## src/rtl/atm_session_initiator_pkg.sv

```systemverilog
`default_nettype none
// ============================================================================
// Module      : atm_session_initiator_pkg
// Description : Shared encodings for the ATM session initiator. This file
//               holds the ATM operation codes, the ATM state codes, the
//               host response status codes and the initiator FSM states.
//               It also provides a helper that recognises legal host
//               transaction operations.
// Ports       : none (package)
// Revision    : 1.0 - initial release
// ============================================================================
package atm_session_initiator_pkg;

  // Operation codes driven onto the ATM operation input
  localparam logic [2:0] OP_NOP      = 3'd0;
  localparam logic [2:0] OP_AUTH     = 3'd1;
  localparam logic [2:0] OP_BALANCE  = 3'd2;
  localparam logic [2:0] OP_WITHDRAW = 3'd3;
  localparam logic [2:0] OP_DEPOSIT  = 3'd4;
  localparam logic [2:0] OP_EXIT     = 3'd5;

  // State codes reported by the ATM
  localparam logic [2:0] A_IDLE      = 3'd0;
  localparam logic [2:0] A_BUSY      = 3'd1;
  localparam logic [2:0] A_AUTH_OK   = 3'd2;
  localparam logic [2:0] A_AUTH_FAIL = 3'd3;
  localparam logic [2:0] A_DONE      = 3'd4;
  localparam logic [2:0] A_DENIED    = 3'd5;

  // Status codes returned to the host
  localparam logic [2:0] ST_OK        = 3'd0;
  localparam logic [2:0] ST_AUTH_FAIL = 3'd1;
  localparam logic [2:0] ST_INSUFF    = 3'd2;
  localparam logic [2:0] ST_LOCKED    = 3'd3;
  localparam logic [2:0] ST_BAD_ACC   = 3'd4;
  localparam logic [2:0] ST_TIMEOUT   = 3'd5;

  typedef enum logic [2:0] {
    S_IDLE  = 3'd0,
    S_CHECK = 3'd1,
    S_AUTH  = 3'd2,
    S_TXN   = 3'd3,
    S_EXIT  = 3'd4,
    S_RESP  = 3'd5
  } state_t;

  // Only these three operations may be requested by the host
  function automatic logic is_txn_op(input logic [2:0] op);
    return (op == OP_BALANCE) || (op == OP_WITHDRAW) || (op == OP_DEPOSIT);
  endfunction

endpackage
`default_nettype wire

```

## src/rtl/atm_session_initiator_if.sv

```systemverilog
`default_nettype none
// ============================================================================
// Module      : atm_session_initiator_if
// Description : Bundles the host request/response handshake and the ATM
//               transaction bus.
//               slave  : the initiator's view. It receives requests and ATM
//                        state, and drives responses and ATM commands.
//               master : the host/ATM environment's view.
// Ports       : req_valid/ready/op/acc/pin/amount, rsp_valid/ready/status/
//               balance, atm_operation/acc_num/pin/amount, atm_balance/state
// Revision    : 1.0 - initial release
// ============================================================================
interface atm_session_initiator_if;
  logic        req_valid;
  logic        req_ready;
  logic [2:0]  req_op;
  logic [3:0]  req_acc;
  logic [15:0] req_pin;
  logic [15:0] req_amount;

  logic        rsp_valid;
  logic        rsp_ready;
  logic [2:0]  rsp_status;
  logic [15:0] rsp_balance;

  logic [2:0]  atm_operation;
  logic [3:0]  atm_acc_num;
  logic [15:0] atm_pin;
  logic [15:0] atm_amount;
  logic [15:0] atm_balance;
  logic [2:0]  atm_state;

  modport slave (
    input  req_valid, req_op, req_acc, req_pin, req_amount, rsp_ready,
           atm_balance, atm_state,
    output req_ready, rsp_valid, rsp_status, rsp_balance,
           atm_operation, atm_acc_num, atm_pin, atm_amount
  );

  modport master (
    output req_valid, req_op, req_acc, req_pin, req_amount, rsp_ready,
           atm_balance, atm_state,
    input  req_ready, rsp_valid, rsp_status, rsp_balance,
           atm_operation, atm_acc_num, atm_pin, atm_amount
  );
endinterface
`default_nettype wire

```

## src/rtl/atm_session_initiator_fail_tracker.sv

```systemverilog
`default_nettype none
// ============================================================================
// Module      : atm_fail_tracker
// Description : Keeps one saturating counter of consecutive authentication
//               failures for each account. An account is locked once its
//               counter reaches MAX_FAILS. Only reset clears a lock.
// Ports       : clk, rst_n (sync, active-low)
//               inc    - count one failure for account acc
//               clr    - clear the counter for account acc
//               acc    - account selector
//               locked - selected account is locked (0 for out-of-range acc)
// Revision    : 1.0 - initial release
// ============================================================================
module atm_fail_tracker #(
  parameter int NUM_ACCOUNTS = 10,
  parameter int MAX_FAILS    = 3,
  parameter int ACC_W        = 4
) (
  input  wire logic             clk,
  input  wire logic             rst_n,
  input  wire logic             inc,
  input  wire logic             clr,
  input  wire logic [ACC_W-1:0] acc,
  output logic                  locked
);

  localparam int CNT_W = (MAX_FAILS < 2) ? 1 : $clog2(MAX_FAILS + 1);

  logic [NUM_ACCOUNTS-1:0] w_hit;

  for (genvar i = 0; i < NUM_ACCOUNTS; i++) begin : g_cnt
    logic             w_sel;
    logic [CNT_W-1:0] r_cnt;

    assign w_sel    = (acc == ACC_W'(i));
    assign w_hit[i] = w_sel && (r_cnt == CNT_W'(MAX_FAILS));

    always_ff @(posedge clk) begin
      if (!rst_n) begin
        r_cnt <= '0;
      end else if (w_sel && clr) begin
        r_cnt <= '0;
      end else if (w_sel && inc && (r_cnt != CNT_W'(MAX_FAILS))) begin
        r_cnt <= r_cnt + CNT_W'(1);
      end
    end
  end

  assign locked = |w_hit;

endmodule
`default_nettype wire

```

## src/rtl/atm_session_initiator.sv

```systemverilog
`default_nettype none
// ============================================================================
// Module      : atm_session_initiator
// Description : Host-side initiator for the ATM core. It accepts one request
//               and runs authenticate -> transact -> exit on the ATM bus. It
//               then returns a single status and balance to the host. Bad
//               account numbers and illegal operations are filtered out. A
//               response timeout applies to each ATM phase, and an account is
//               locked after repeated PIN failures.
// Ports       : clk, rst_n (sync, active-low)
//               bus (slave modport): request handshake, response handshake,
//               ATM command outputs and ATM state/balance inputs
// Revision    : 1.0 - initial release
// ============================================================================
module atm_session_initiator
  import atm_session_initiator_pkg::*;
#(
  parameter int NUM_ACCOUNTS   = 10,
  parameter int TIMEOUT_CYCLES = 64,
  parameter int MAX_FAILS      = 3
) (
  input  wire logic              clk,
  input  wire logic              rst_n,
  atm_session_initiator_if.slave bus
);

  localparam int ACC_W   = 4;
  localparam int TIMER_W = ($clog2(TIMEOUT_CYCLES + 1) > 7) ? $clog2(TIMEOUT_CYCLES + 1) : 7;
  localparam logic [TIMER_W-1:0] C_TIMER_LAST = TIMER_W'(TIMEOUT_CYCLES - 1);

  state_t             r_state, w_state_d;
  logic [2:0]         r_op, w_op_d;
  logic [ACC_W-1:0]   r_acc, w_acc_d;
  logic [15:0]        r_pin, w_pin_d;
  logic [15:0]        r_amount, w_amount_d;
  logic [TIMER_W-1:0] r_timer, w_timer_d;
  logic [2:0]         r_atm_op, w_atm_op_d;
  logic [ACC_W-1:0]   r_atm_acc, w_atm_acc_d;
  logic [15:0]        r_atm_pin, w_atm_pin_d;
  logic [15:0]        r_atm_amount, w_atm_amount_d;
  logic               r_rsp_valid, w_rsp_valid_d;
  logic [2:0]         r_rsp_status, w_rsp_status_d;
  logic [15:0]        r_rsp_balance, w_rsp_balance_d;
  logic               w_inc, w_clr, w_locked;
  logic               w_acc_bad;
  logic               w_first;

  atm_fail_tracker #(
    .NUM_ACCOUNTS (NUM_ACCOUNTS),
    .MAX_FAILS    (MAX_FAILS),
    .ACC_W        (ACC_W)
  ) u_fail_tracker (
    .clk    (clk),
    .rst_n  (rst_n),
    .inc    (w_inc),
    .clr    (w_clr),
    .acc    (r_acc),
    .locked (w_locked)
  );

  assign w_acc_bad = (int'(r_acc) >= NUM_ACCOUNTS);
  // The ATM still shows its previous state on the first cycle of a phase.
  assign w_first   = (r_timer == '0);

  assign bus.req_ready     = (r_state == S_IDLE);
  assign bus.rsp_valid     = r_rsp_valid;
  assign bus.rsp_status    = r_rsp_status;
  assign bus.rsp_balance   = r_rsp_balance;
  assign bus.atm_operation = r_atm_op;
  assign bus.atm_acc_num   = r_atm_acc;
  assign bus.atm_pin       = r_atm_pin;
  assign bus.atm_amount    = r_atm_amount;

  always_comb begin
    w_state_d       = r_state;
    w_op_d          = r_op;
    w_acc_d         = r_acc;
    w_pin_d         = r_pin;
    w_amount_d      = r_amount;
    w_timer_d       = r_timer;
    w_atm_op_d      = r_atm_op;
    w_atm_acc_d     = r_atm_acc;
    w_atm_pin_d     = r_atm_pin;
    w_atm_amount_d  = r_atm_amount;
    w_rsp_valid_d   = r_rsp_valid;
    w_rsp_status_d  = r_rsp_status;
    w_rsp_balance_d = r_rsp_balance;
    w_inc           = 1'b0;
    w_clr           = 1'b0;

    case (r_state)
      S_IDLE: begin
        if (bus.req_valid) begin
          w_op_d          = bus.req_op;
          w_acc_d         = bus.req_acc;
          w_pin_d         = bus.req_pin;
          w_amount_d      = bus.req_amount;
          w_rsp_status_d  = ST_OK;
          w_rsp_balance_d = '0;
          w_state_d       = S_CHECK;
        end
      end

      S_CHECK: begin
        if (w_acc_bad || w_locked || !is_txn_op(r_op)) begin
          // Requests that fail here never reach the ATM.
          w_state_d       = S_RESP;
          w_rsp_valid_d   = 1'b1;
          w_rsp_balance_d = '0;
          w_rsp_status_d  = (!w_acc_bad && w_locked) ? ST_LOCKED : ST_BAD_ACC;
        end else begin
          w_state_d   = S_AUTH;
          w_atm_op_d  = OP_AUTH;
          w_atm_acc_d = r_acc;
          w_atm_pin_d = r_pin;
          w_timer_d   = '0;
        end
      end

      S_AUTH: begin
        // A valid response has priority over a timeout in the same cycle.
        if (!w_first && (bus.atm_state == A_AUTH_OK)) begin
          w_clr          = 1'b1;
          w_state_d      = S_TXN;
          w_atm_op_d     = r_op;
          w_atm_amount_d = r_amount;
          w_timer_d      = '0;
        end else if (!w_first && (bus.atm_state == A_AUTH_FAIL)) begin
          w_inc           = 1'b1;
          w_state_d       = S_EXIT;
          w_atm_op_d      = OP_EXIT;
          w_rsp_status_d  = ST_AUTH_FAIL;
          w_rsp_balance_d = '0;
        end else if (r_timer == C_TIMER_LAST) begin
          w_state_d       = S_EXIT;
          w_atm_op_d      = OP_EXIT;
          w_rsp_status_d  = ST_TIMEOUT;
          w_rsp_balance_d = '0;
        end else begin
          w_timer_d = r_timer + TIMER_W'(1);
        end
      end

      S_TXN: begin
        if (!w_first && (bus.atm_state == A_DONE)) begin
          w_state_d       = S_EXIT;
          w_atm_op_d      = OP_EXIT;
          w_rsp_status_d  = ST_OK;
          w_rsp_balance_d = bus.atm_balance;
        end else if (!w_first && (bus.atm_state == A_DENIED)) begin
          w_state_d       = S_EXIT;
          w_atm_op_d      = OP_EXIT;
          w_rsp_status_d  = ST_INSUFF;
          w_rsp_balance_d = bus.atm_balance;
        end else if (r_timer == C_TIMER_LAST) begin
          w_state_d       = S_EXIT;
          w_atm_op_d      = OP_EXIT;
          w_rsp_status_d  = ST_TIMEOUT;
          w_rsp_balance_d = '0;
        end else begin
          w_timer_d = r_timer + TIMER_W'(1);
        end
      end

      S_EXIT: begin
        w_state_d     = S_RESP;
        w_atm_op_d    = OP_NOP;
        w_rsp_valid_d = 1'b1;
      end

      S_RESP: begin
        if (bus.rsp_ready) begin
          w_rsp_valid_d = 1'b0;
          w_state_d     = S_IDLE;
        end
      end

      default: begin
        w_state_d = S_IDLE;
      end
    endcase
  end

  always_ff @(posedge clk) begin
    if (!rst_n) begin
      r_state       <= S_IDLE;
      r_op          <= OP_NOP;
      r_acc         <= '0;
      r_pin         <= '0;
      r_amount      <= '0;
      r_timer       <= '0;
      r_atm_op      <= OP_NOP;
      r_atm_acc     <= '0;
      r_atm_pin     <= '0;
      r_atm_amount  <= '0;
      r_rsp_valid   <= 1'b0;
      r_rsp_status  <= ST_OK;
      r_rsp_balance <= '0;
    end else begin
      r_state       <= w_state_d;
      r_op          <= w_op_d;
      r_acc         <= w_acc_d;
      r_pin         <= w_pin_d;
      r_amount      <= w_amount_d;
      r_timer       <= w_timer_d;
      r_atm_op      <= w_atm_op_d;
      r_atm_acc     <= w_atm_acc_d;
      r_atm_pin     <= w_atm_pin_d;
      r_atm_amount  <= w_atm_amount_d;
      r_rsp_valid   <= w_rsp_valid_d;
      r_rsp_status  <= w_rsp_status_d;
      r_rsp_balance <= w_rsp_balance_d;
    end
  end

endmodule
`default_nettype wire

```

## src/flat_wrapper.sv

```systemverilog
// flat-port wrapper written by rule: the top's interface ports become plain ports
module atm_session_initiator_flat import atm_session_initiator_pkg::*;
#(
  parameter int NUM_ACCOUNTS   = 10,
  parameter int TIMEOUT_CYCLES = 64,
  parameter int MAX_FAILS      = 3
)
  (clk, rst_n, bus_req_valid, bus_req_op, bus_req_acc, bus_req_pin, bus_req_amount, bus_rsp_ready, bus_atm_balance, bus_atm_state, bus_req_ready, bus_rsp_valid, bus_rsp_status, bus_rsp_balance, bus_atm_operation, bus_atm_acc_num, bus_atm_pin, bus_atm_amount);
  atm_session_initiator_if bus_i ();
  input  wire logic clk;
  input  wire logic rst_n;
  input wire logic [$bits(bus_i.req_valid)-1:0] bus_req_valid;
  input wire logic [$bits(bus_i.req_op)-1:0] bus_req_op;
  input wire logic [$bits(bus_i.req_acc)-1:0] bus_req_acc;
  input wire logic [$bits(bus_i.req_pin)-1:0] bus_req_pin;
  input wire logic [$bits(bus_i.req_amount)-1:0] bus_req_amount;
  input wire logic [$bits(bus_i.rsp_ready)-1:0] bus_rsp_ready;
  input wire logic [$bits(bus_i.atm_balance)-1:0] bus_atm_balance;
  input wire logic [$bits(bus_i.atm_state)-1:0] bus_atm_state;
  output wire logic [$bits(bus_i.req_ready)-1:0] bus_req_ready;
  output wire logic [$bits(bus_i.rsp_valid)-1:0] bus_rsp_valid;
  output wire logic [$bits(bus_i.rsp_status)-1:0] bus_rsp_status;
  output wire logic [$bits(bus_i.rsp_balance)-1:0] bus_rsp_balance;
  output wire logic [$bits(bus_i.atm_operation)-1:0] bus_atm_operation;
  output wire logic [$bits(bus_i.atm_acc_num)-1:0] bus_atm_acc_num;
  output wire logic [$bits(bus_i.atm_pin)-1:0] bus_atm_pin;
  output wire logic [$bits(bus_i.atm_amount)-1:0] bus_atm_amount;
  assign bus_i.req_valid = bus_req_valid;
  assign bus_i.req_op = bus_req_op;
  assign bus_i.req_acc = bus_req_acc;
  assign bus_i.req_pin = bus_req_pin;
  assign bus_i.req_amount = bus_req_amount;
  assign bus_i.rsp_ready = bus_rsp_ready;
  assign bus_i.atm_balance = bus_atm_balance;
  assign bus_i.atm_state = bus_atm_state;
  assign bus_req_ready = bus_i.req_ready;
  assign bus_rsp_valid = bus_i.rsp_valid;
  assign bus_rsp_status = bus_i.rsp_status;
  assign bus_rsp_balance = bus_i.rsp_balance;
  assign bus_atm_operation = bus_i.atm_operation;
  assign bus_atm_acc_num = bus_i.atm_acc_num;
  assign bus_atm_pin = bus_i.atm_pin;
  assign bus_atm_amount = bus_i.atm_amount;
  atm_session_initiator #(.NUM_ACCOUNTS(NUM_ACCOUNTS), .TIMEOUT_CYCLES(TIMEOUT_CYCLES), .MAX_FAILS(MAX_FAILS)) u_core (.clk(clk), .rst_n(rst_n), .bus(bus_i));
endmodule
```

## config.mk

```make
export PLATFORM = ihp-sg13g2
export DESIGN_NAME = atm_session_initiator_flat
export DESIGN_NICKNAME = d
export VERILOG_FILES = /design/src/rtl/atm_session_initiator_pkg.sv /design/src/rtl/atm_session_initiator_if.sv /design/src/rtl/atm_session_initiator_fail_tracker.sv /design/src/rtl/atm_session_initiator.sv /design/src/flat_wrapper.sv
export SDC_FILE = /design/constraint.sdc
export NUM_CORES = 1
export LEC_CHECK = 0
export BUFFER_PORTS_ARGS = -buffer_cell sg13g2_buf_1
export CAP_MARGIN = 10
export CORE_MARGIN = 18
export CORE_UTILIZATION = 50
export DETAILED_ROUTE_END_ITERATION = 8
export GPL_ROUTABILITY_DRIVEN = 0
export GPL_TIMING_DRIVEN = 0
export PLACE_DENSITY = 0.74
export SETUP_SLACK_MARGIN = 0.02
export SYNTH_ARGS = -nofsm -noshare
export SYNTH_HDL_FRONTEND = slang
export SYNTH_HIERARCHICAL = 1
export SYNTH_SLANG_ARGS = --single-unit
```

## constraint.sdc

```tcl
create_clock -name clk -period 2.9 [get_ports clk]
set_input_delay 0.58 -clock clk [delete_from_list [all_inputs] [get_ports clk]]
set_output_delay 0.58 -clock clk [all_outputs]
set_load 0.02 [all_outputs]
```

==> results of run 1 <==
[layout by cell type (no fill, tap or decap), drive strengths merged, types with 4 or more instances in the layout]
cell / count
a21o: 14
a21oi: 40
a221oi: 17
a22oi: 4
and2: 73
and3: 23
buf: 251
dfrbpq: 128
inv: 38
mux2: 59
nand2: 69
nand2b: 11
nand3: 19
nor2: 16
nor2b: 8
nor3: 21
nor4: 7
o21ai: 42
tiehi: 128
[cell usage after synthesis, types with 2 or more instances]
| library cell | number | area [um2] |
|---|---|---|
| buf_2 | 10 | 90.7 |
| a21o_1 | 14 | 178 |
| nor4_2 | 3 | 65.3 |
| dfrbpq_1 | 128 | 6270 |
| nor2b_1 | 8 | 72.6 |
| nor2_2 | 4 | 43.5 |
| and2_1 | 73 | 662 |
| buf_8 | 3 | 70.8 |
| nand3b_1 | 3 | 38.1 |
| tiehi | 2 | 14.5 |
| a21oi_1 | 39 | 354 |
| nand2b_1 | 9 | 81.6 |
| a22oi_1 | 4 | 43.4 |
| mux2_1 | 59 | 1070 |
| nor3_1 | 14 | 127 |
| nor3_2 | 7 | 114 |
| nand2_1 | 68 | 494 |
| and3_1 | 23 | 292 |
| nor2_1 | 12 | 87.1 |
| nand2b_2 | 2 | 29.0 |
| buf_1 | 28 | 203 |
| nor4_1 | 4 | 43.5 |
| nand3_1 | 19 | 172 |
| a221oi_1 | 17 | 247 |
| inv_1 | 37 | 201 |
| o21ai_1 | 42 | 381 |
| nand4_1 | 3 | 32.7 |
[worst max-delay path, delay by kind of cell, from the launching register on]
kind | cells | cell delay (ps)
compound gates | 1 | 120
buf+inv | 12 | 1580
flops | 1 | 170
simple gates | 4 | 420
[routing by layer]
layer   up-vias  GRT usage (%)  share of wire (%)
Metal3       92           13.9                 45
Metal4        0          0.365                3.2
Metal5        -              0                  0
Metal1     2836              -                  -
Metal2     2298           22.0                 52
[flip-flops by register name, summed over array words and instances, names as in the netlist, 4 cells and up]
name / flops
u_core/u_fail_tracker/g_cnt.r_cnt: 20
u_core/r_timer: 7
u_core/bus.atm_pin: 16
u_core/bus.atm_amount: 16
u_core/bus.rsp_balance: 16
u_core/r_amount: 16
u_core/r_acc: 4
u_core/r_pin: 16
u_core/bus.atm_acc_num: 4
[layout make-up]
type | count | area (um2) | area share, %
tie cells | 128 | 929 | 6.13
repair buffers | 159 | 1150 | 7.62
flip-flops and latches | 128 | 6270 | 41.4
inverters | 38 | 212 | 1.40
multi-input cells | 429 | 4650 | 30.7
plain buffers | 43 | 425 | 2.80
clock buffers | 49 | 1500 | 9.93
[power by group through the flow]
stage,logic [uW],clock network (uW),registers [uW]
after floorplan,266,0,2530
after global placement,347,0,2530
after detailed placement,376,0,2520
after CTS,379,2300,2510
after global routing,420,2390,2510
final,380,2270,2500
[cell families after synthesis]
logic type,after synthesis,synth area share [%]
and+or+nand+nor,253,20.4
AOI/OAI and AO/OA,117,10.5
other,2,0.125
DFF,128,54.2
buffers and inverters,81,5.50
muxes,59,9.25
[final timing paths]
| path | from | end | slack [ps] | cells after the start |
|---|---|---|---|---|
| worst max register to register | u_core/r_state[1] | u_core/u_fail_tracker/g_cnt[8].r_cnt[0] | 490 | 17 |
| worst min register to register | u_core/r_amount[0] | u_core/bus.atm_amount[0] | 290 | 2 |
| worst max-delay path | u_core/r_state[1] | u_core/u_fail_tracker/g_cnt[8].r_cnt[0] | 490 | 17 |
| worst min-delay path | u_core/r_amount[0] | u_core/bus.atm_amount[0] | 290 | 2 |
[metrics by stage]
step / worst slack (ps) / total power, uW / hold slack [ps] / utilization (%) / cells
2_1_floorplan: 1200 / 2790 / 273 / - / 766
3_3_place_gp: 795 / 2880 / 279 / 58.3 / 886
3_5_place_dp: 418 / 2900 / 281 / 59.5 / 925
4_1_cts: 490 / 5190 / 289 / 66.1 / 974
5_1_grt: 252 / 5320 / 298 / 66.1 / 974
6_report: 488 / 5160 / 288 / 66.1 / 974
==> flow_summary.yaml, run 1 <==
clock_network:
  cts_setup_buffers: 0
  cts_tree: "done"
  cts.reportedPaths.clkPinSlew_ps: 20
  cts-root-buf: "buf_8"
  cts_buffers: 49
  cts_buffer_depth: 3
  ctsHoldBuffers: 0
  htreeDepth: 5
  clock_latency_ps: 370
  clock-sinks: 128
  cts_resized: 0
route:
  wl_metal4_um: 726
  first_pass_iters: 4
  drt-initial-drc-count: 248
  via_per_inst: 5.37
  wire_per_inst_um: 23.4
  vias: 5226
  wl_metal2_mm: 11.9
  postRouteAntennaNets: 0
  routed_wl_mm: 22.8
  wl_metal3_mm: 10.2
  drc: 0
grt:
  grt_usage_pct: 8.83
  grt_max_degree: 17
  grt_pass1_wl_mm: 36.4
  grt_pass1_vias: 5583
  grt_overflow_total: 0
  antenna_found_initial: 0
timing:
  hold_viol: 0
  fmax_ghz: 0.415
  drv_slew: 0
  setup_viol_count_final: 0
  drv_fanout: 1
  rsz0062_at_grt: "false"
  post-route-min-period_ps: 2410
  max_slew_margin_pct: 88.2
  worst_pin_slew_ps: 296
  fin_crit_sh_pct: 83.2
  skew_ps: 4.24
  setup_tns_ps: 0
pwr:
  clock_power_share_pct: 44.1
  p_sw_uw: 864
  ir_worst_vdd_mv: 7.97
  switching_share_pct: 16.7
  p_per_area_nw_per_um2: 340
  internal-power_uw: 4290
  pwr-share-comb_pct: 7.4
  power_frac_seq_pct: 48.6
  p_leak_uw: 0.581
floorplanning:
  die_h_um: 188
  fp.dieArea_um2: 35400
  placementRows: 40
  start_util_pct: 50.5
  tapCellCount: 0
  core_um2: 22900
  die_w_um: 188
  num_io_pins: 122
job:
  drv_cap: 0
hold_path:
  hold_path_class: "reg2reg"
critical_path:
  cp-start-kind: "register"
  slowest_delay_ps: 220
  cpMostUsedCell: "buf_1"
  critPathCaptureType: "register"
  worstPathRequired_ps: 3150
  path_cells: "buf_2, buf_1, nand2b_1, buf_2, buf_1, nor3_1, nand2_2, buf_8, buf_1, inv_4, buf_2, buf_1, buf_2, buf_1, buf_1, o21ai_1, and3_1"
  cp_slowest_cell: "buf_1"
  path_class: "reg2reg"
  cp.arrival_ps: 2660
  crit_fanout: 8
synth:
  synth_top_flop_cell: "dfrbpq_1"
  syn_area_per_cell_um2: 18.1
  synth_seq_cells: 128
  ys_warn_count: 5
  synth_cells: 640
  ys_seq_area_share_pct: 54.2
  synth_cell_types: 32
  syn-cell-area_um2: 11600
cells_and_area:
  fin_area_um2: 15100
  area_growth_syn_to_layout_pct: 30.9
  fillerInstances: 1134
  diodes: 0
  num-nets-final: 1038
  drive_gt1_share_pct: 8.52
placed_design:
  dpl-instance-area_um2: 13600
  dp_hpwl_mm: 17.5
  numPortBuffers: 120
status:
  status: "finished with violations"
  violations: "max-fanout violations"
No activity file was read; power rests on OpenSTA's default activity.
==> run 2, diff against run 1 <==
--- a/config.mk
+++ b/config.mk
@@ -5,6 +5,7 @@
 export SDC_FILE = /design/constraint.sdc
 export NUM_CORES = 1
 export LEC_CHECK = 0
+export ABC_AREA = 1
 export BUFFER_PORTS_ARGS = -buffer_cell sg13g2_buf_1
 export CAP_MARGIN = 10
 export CORE_MARGIN = 18
@@ -12,7 +13,7 @@
 export DETAILED_ROUTE_END_ITERATION = 8
 export GPL_ROUTABILITY_DRIVEN = 0
 export GPL_TIMING_DRIVEN = 0
-export PLACE_DENSITY = 0.74
+export PLACE_DENSITY = 0.77
 export SETUP_SLACK_MARGIN = 0.02
 export SYNTH_ARGS = -nofsm -noshare
 export SYNTH_HDL_FRONTEND = slang
==> constraint.sdc (replaced) <==
create_clock -name clk -period 2.1 [get_ports clk]
set_input_delay 0.42 -clock clk [delete_from_list [all_inputs] [get_ports clk]]
set_output_delay 0.42 -clock clk [all_outputs]
set_load 0.02 [all_outputs]
==> flow_summary.yaml, run 2 <==
status:
  status: "finished with violations"
  violations: "max-fanout violations"
grt:
  grt_overflow_total: 0
  antenna_found_initial: 0
  grt_pass1_vias: 5722
  gr-usage-metal4_pct: 0.270
  grt_usage_pct: 9.58
  grtUsagemetal3_pct: 15.0
  grt-busiest-layer: "Metal2"
  grt_max_degree: 17
  grt.metal2_usage_pct: 24.1
  grt_pass1_wl_mm: 37.6
cells_and_area:
  fin_area_um2: 14900
  fin_cells: 1057
  area_growth_syn_to_layout_pct: 31.6
  drive_gt1_share_pct: 10.0
  final_cell_mix: "buf_1, tiehi, dfrbpq_1"
  final_common_cell: "buf_1"
  num-nets-final: 1121
  top_register: "u_core/u_fail_tracker/g_cnt.r_cnt"
  diodes: 0
  largest_reg_flops: 20
floorplanning:
  fp.dieArea_um2: 34800
  num_io_pins: 122
  die_w_um: 187
  tapCellCount: 0
  placementRows: 39
  die_h_um: 187
  start_util_pct: 51.2
  core_um2: 22100
clock_network:
  cts_tree: "done"
  clock-sinks: 128
  cts-root-buf: "buf_8"
  cts.reportedPaths.clkPinSlew_ps: 20
  ctsHoldBuffers: 0
  cts_buffers: 49
  cts_buffer_depth: 3
  clock_latency_ps: 370
  htreeDepth: 5
timing:
  rsz0062_at_grt: "false"
  skew_ps: 11.0
  post-route-min-period_ps: 1940
  holdWs_ps: 233
  max_slew_margin_pct: 91.2
  worst_pin_slew_ps: 221
  hold_viol: 0
  drv_fanout: 1
  drv_slew: 0
  fmax_ghz: 0.516
  setup_viol_count_final: 0
  fin_crit_sh_pct: 92.3
  setup_tns_ps: 0
synth:
  ys_seq_area_share_pct: 55.3
  netlist_top_cells_count: "dfrbpq_1, a21oi_1, o21ai_1"
  ys_warn_count: 5
  synth_cells: 724
  synth_seq_cells: 128
  synth_cell_types: 28
  yosys.area.top_type_share_pct: 55.3
  synth.most_common_cell: "dfrbpq_1"
  post-synth-top-area-cell: "dfrbpq_1"
  synth_top_flop_cell: "dfrbpq_1"
  syn-cell-area_um2: 11300
  synth_area_leaders: "dfrbpq_1, a21oi_1, o21ai_1"
  syn_area_per_cell_um2: 15.7
pwr:
  p_total_uw: 7640
  ir_worst_vdd_mv: 6.32
  p_leak_uw: 0.542
  p_per_area_nw_per_um2: 512
route:
  via_per_inst: 5.23
  first_pass_iters: 4
  drt-initial-drc-count: 259
  wire_per_inst_um: 22.6
  postRouteAntennaNets: 0
  vias: 5531
  routed_wl_mm: 23.8
  drc: 0
placed_design:
  dpl-instance-area_um2: 13400
  dp.cells: 1005
  dp_hpwl_mm: 18.5
  numPortBuffers: 121
critical_path:
  path_class: "reg2reg"
  critPathCaptureType: "register"
  cp.arrival_ps: 2180
  crit_fanout: 8
  worstPathRequired_ps: 2340
  cp-start-kind: "register"
hold_path:
  hold_path_class: "in2reg"
job:
  drv_cap: 0
run 2: changes by cell type after synthesis, moves of 43 or more:
cell,previous run,this run
inv_1,37,81
nor2_1,12,55
and2_1,73,5
mux2_1,59,0
o21ai_1,42,97
a21oi_1,39,118
run 2: critical path, stage by stage, from the launching register on:
cell and delay [ps]:
dfrbpq_1 270, nor2_2 130, nand3_1 70, nand2_1 70, nor2_1 70, nand3_1 90
buf_4 100, nor2_1 100, nand2_1 90, nor2_1 110, buf_8 110, nor2b_1 40
nand3_1 40, buf_4 130, buf_16 80, buf_2 110, nand3_1 120, a21oi_2 70
run 2: per-stage QoR:
step / setup slack, ps / utilization [%]
2_1_floorplan: 590 / -
3_3_place_gp: 203 / 59.3
3_5_place_dp: -17.3 / 60.4
4_1_cts: 54.7 / 67.3
5_1_grt: 41.2 / 67.4
6_report: 162 / 67.4
run 2: final cells by class:
class | instances | area [um2]
Clock buffer | 49 | 1500
Multi-Input combinational cell | 472 | 4200
Inverter | 86 | 477
Timing Repair Buffer | 158 | 1160
Sequential cell | 128 | 6270
Tie cell | 128 | 929
Buffer | 36 | 379
Fill cell | 1083 | 7220
run 2: cells by family after synthesis:
family                    count (synthesis)  share of synthesized area [%]
and+or+nand+nor                         239                           17.6
xor gates and xnor gates                  5                          0.640
DFF                                     128                           55.3
buffers and inverters                   122                           7.55
other                                     2                          0.128
AOI/OAI and AO/OA                       228                           18.8
run 2: repair_timing:
item                                    CTS  global route
setup buffers                             2             1
endpoints found under the setup margin    8             8
pin swaps                                 1             1
resized for setup                         1             3
run 2: metal layers:
| metal | up-vias | wire length [um] |
|---|---|---|
| Metal5 | - | 0 |
| Metal2 | 2397 | 12900 |
| Metal3 | 109 | 10300 |
| Metal1 | 3025 | - |
| Metal4 | 0 | 705 |
run 2: final timing paths:
path                                endpoint  slack (ps)          startpoint  cells after the start
hold reg to reg             u_core/r_pin[10]         290    u_core/r_pin[10]                      2
hold / removal     u_core/bus.rsp_balance[2]         230  bus_atm_balance[2]                      3
setup reg to reg  u_core/bus.rsp_balance[12]         160     u_core/r_acc[1]                     17
setup / recovery  u_core/bus.rsp_balance[12]         160     u_core/r_acc[1]                     17
run 2: power breakdown:
group / switching (uW) / internal, uW / total (uW)
Clock: 910 / 2250 / 3160
Sequential: 80.4 / 3610 / 3690
Combinational: 534 / 260 / 795
Total: 1530 / 6120 / 7640
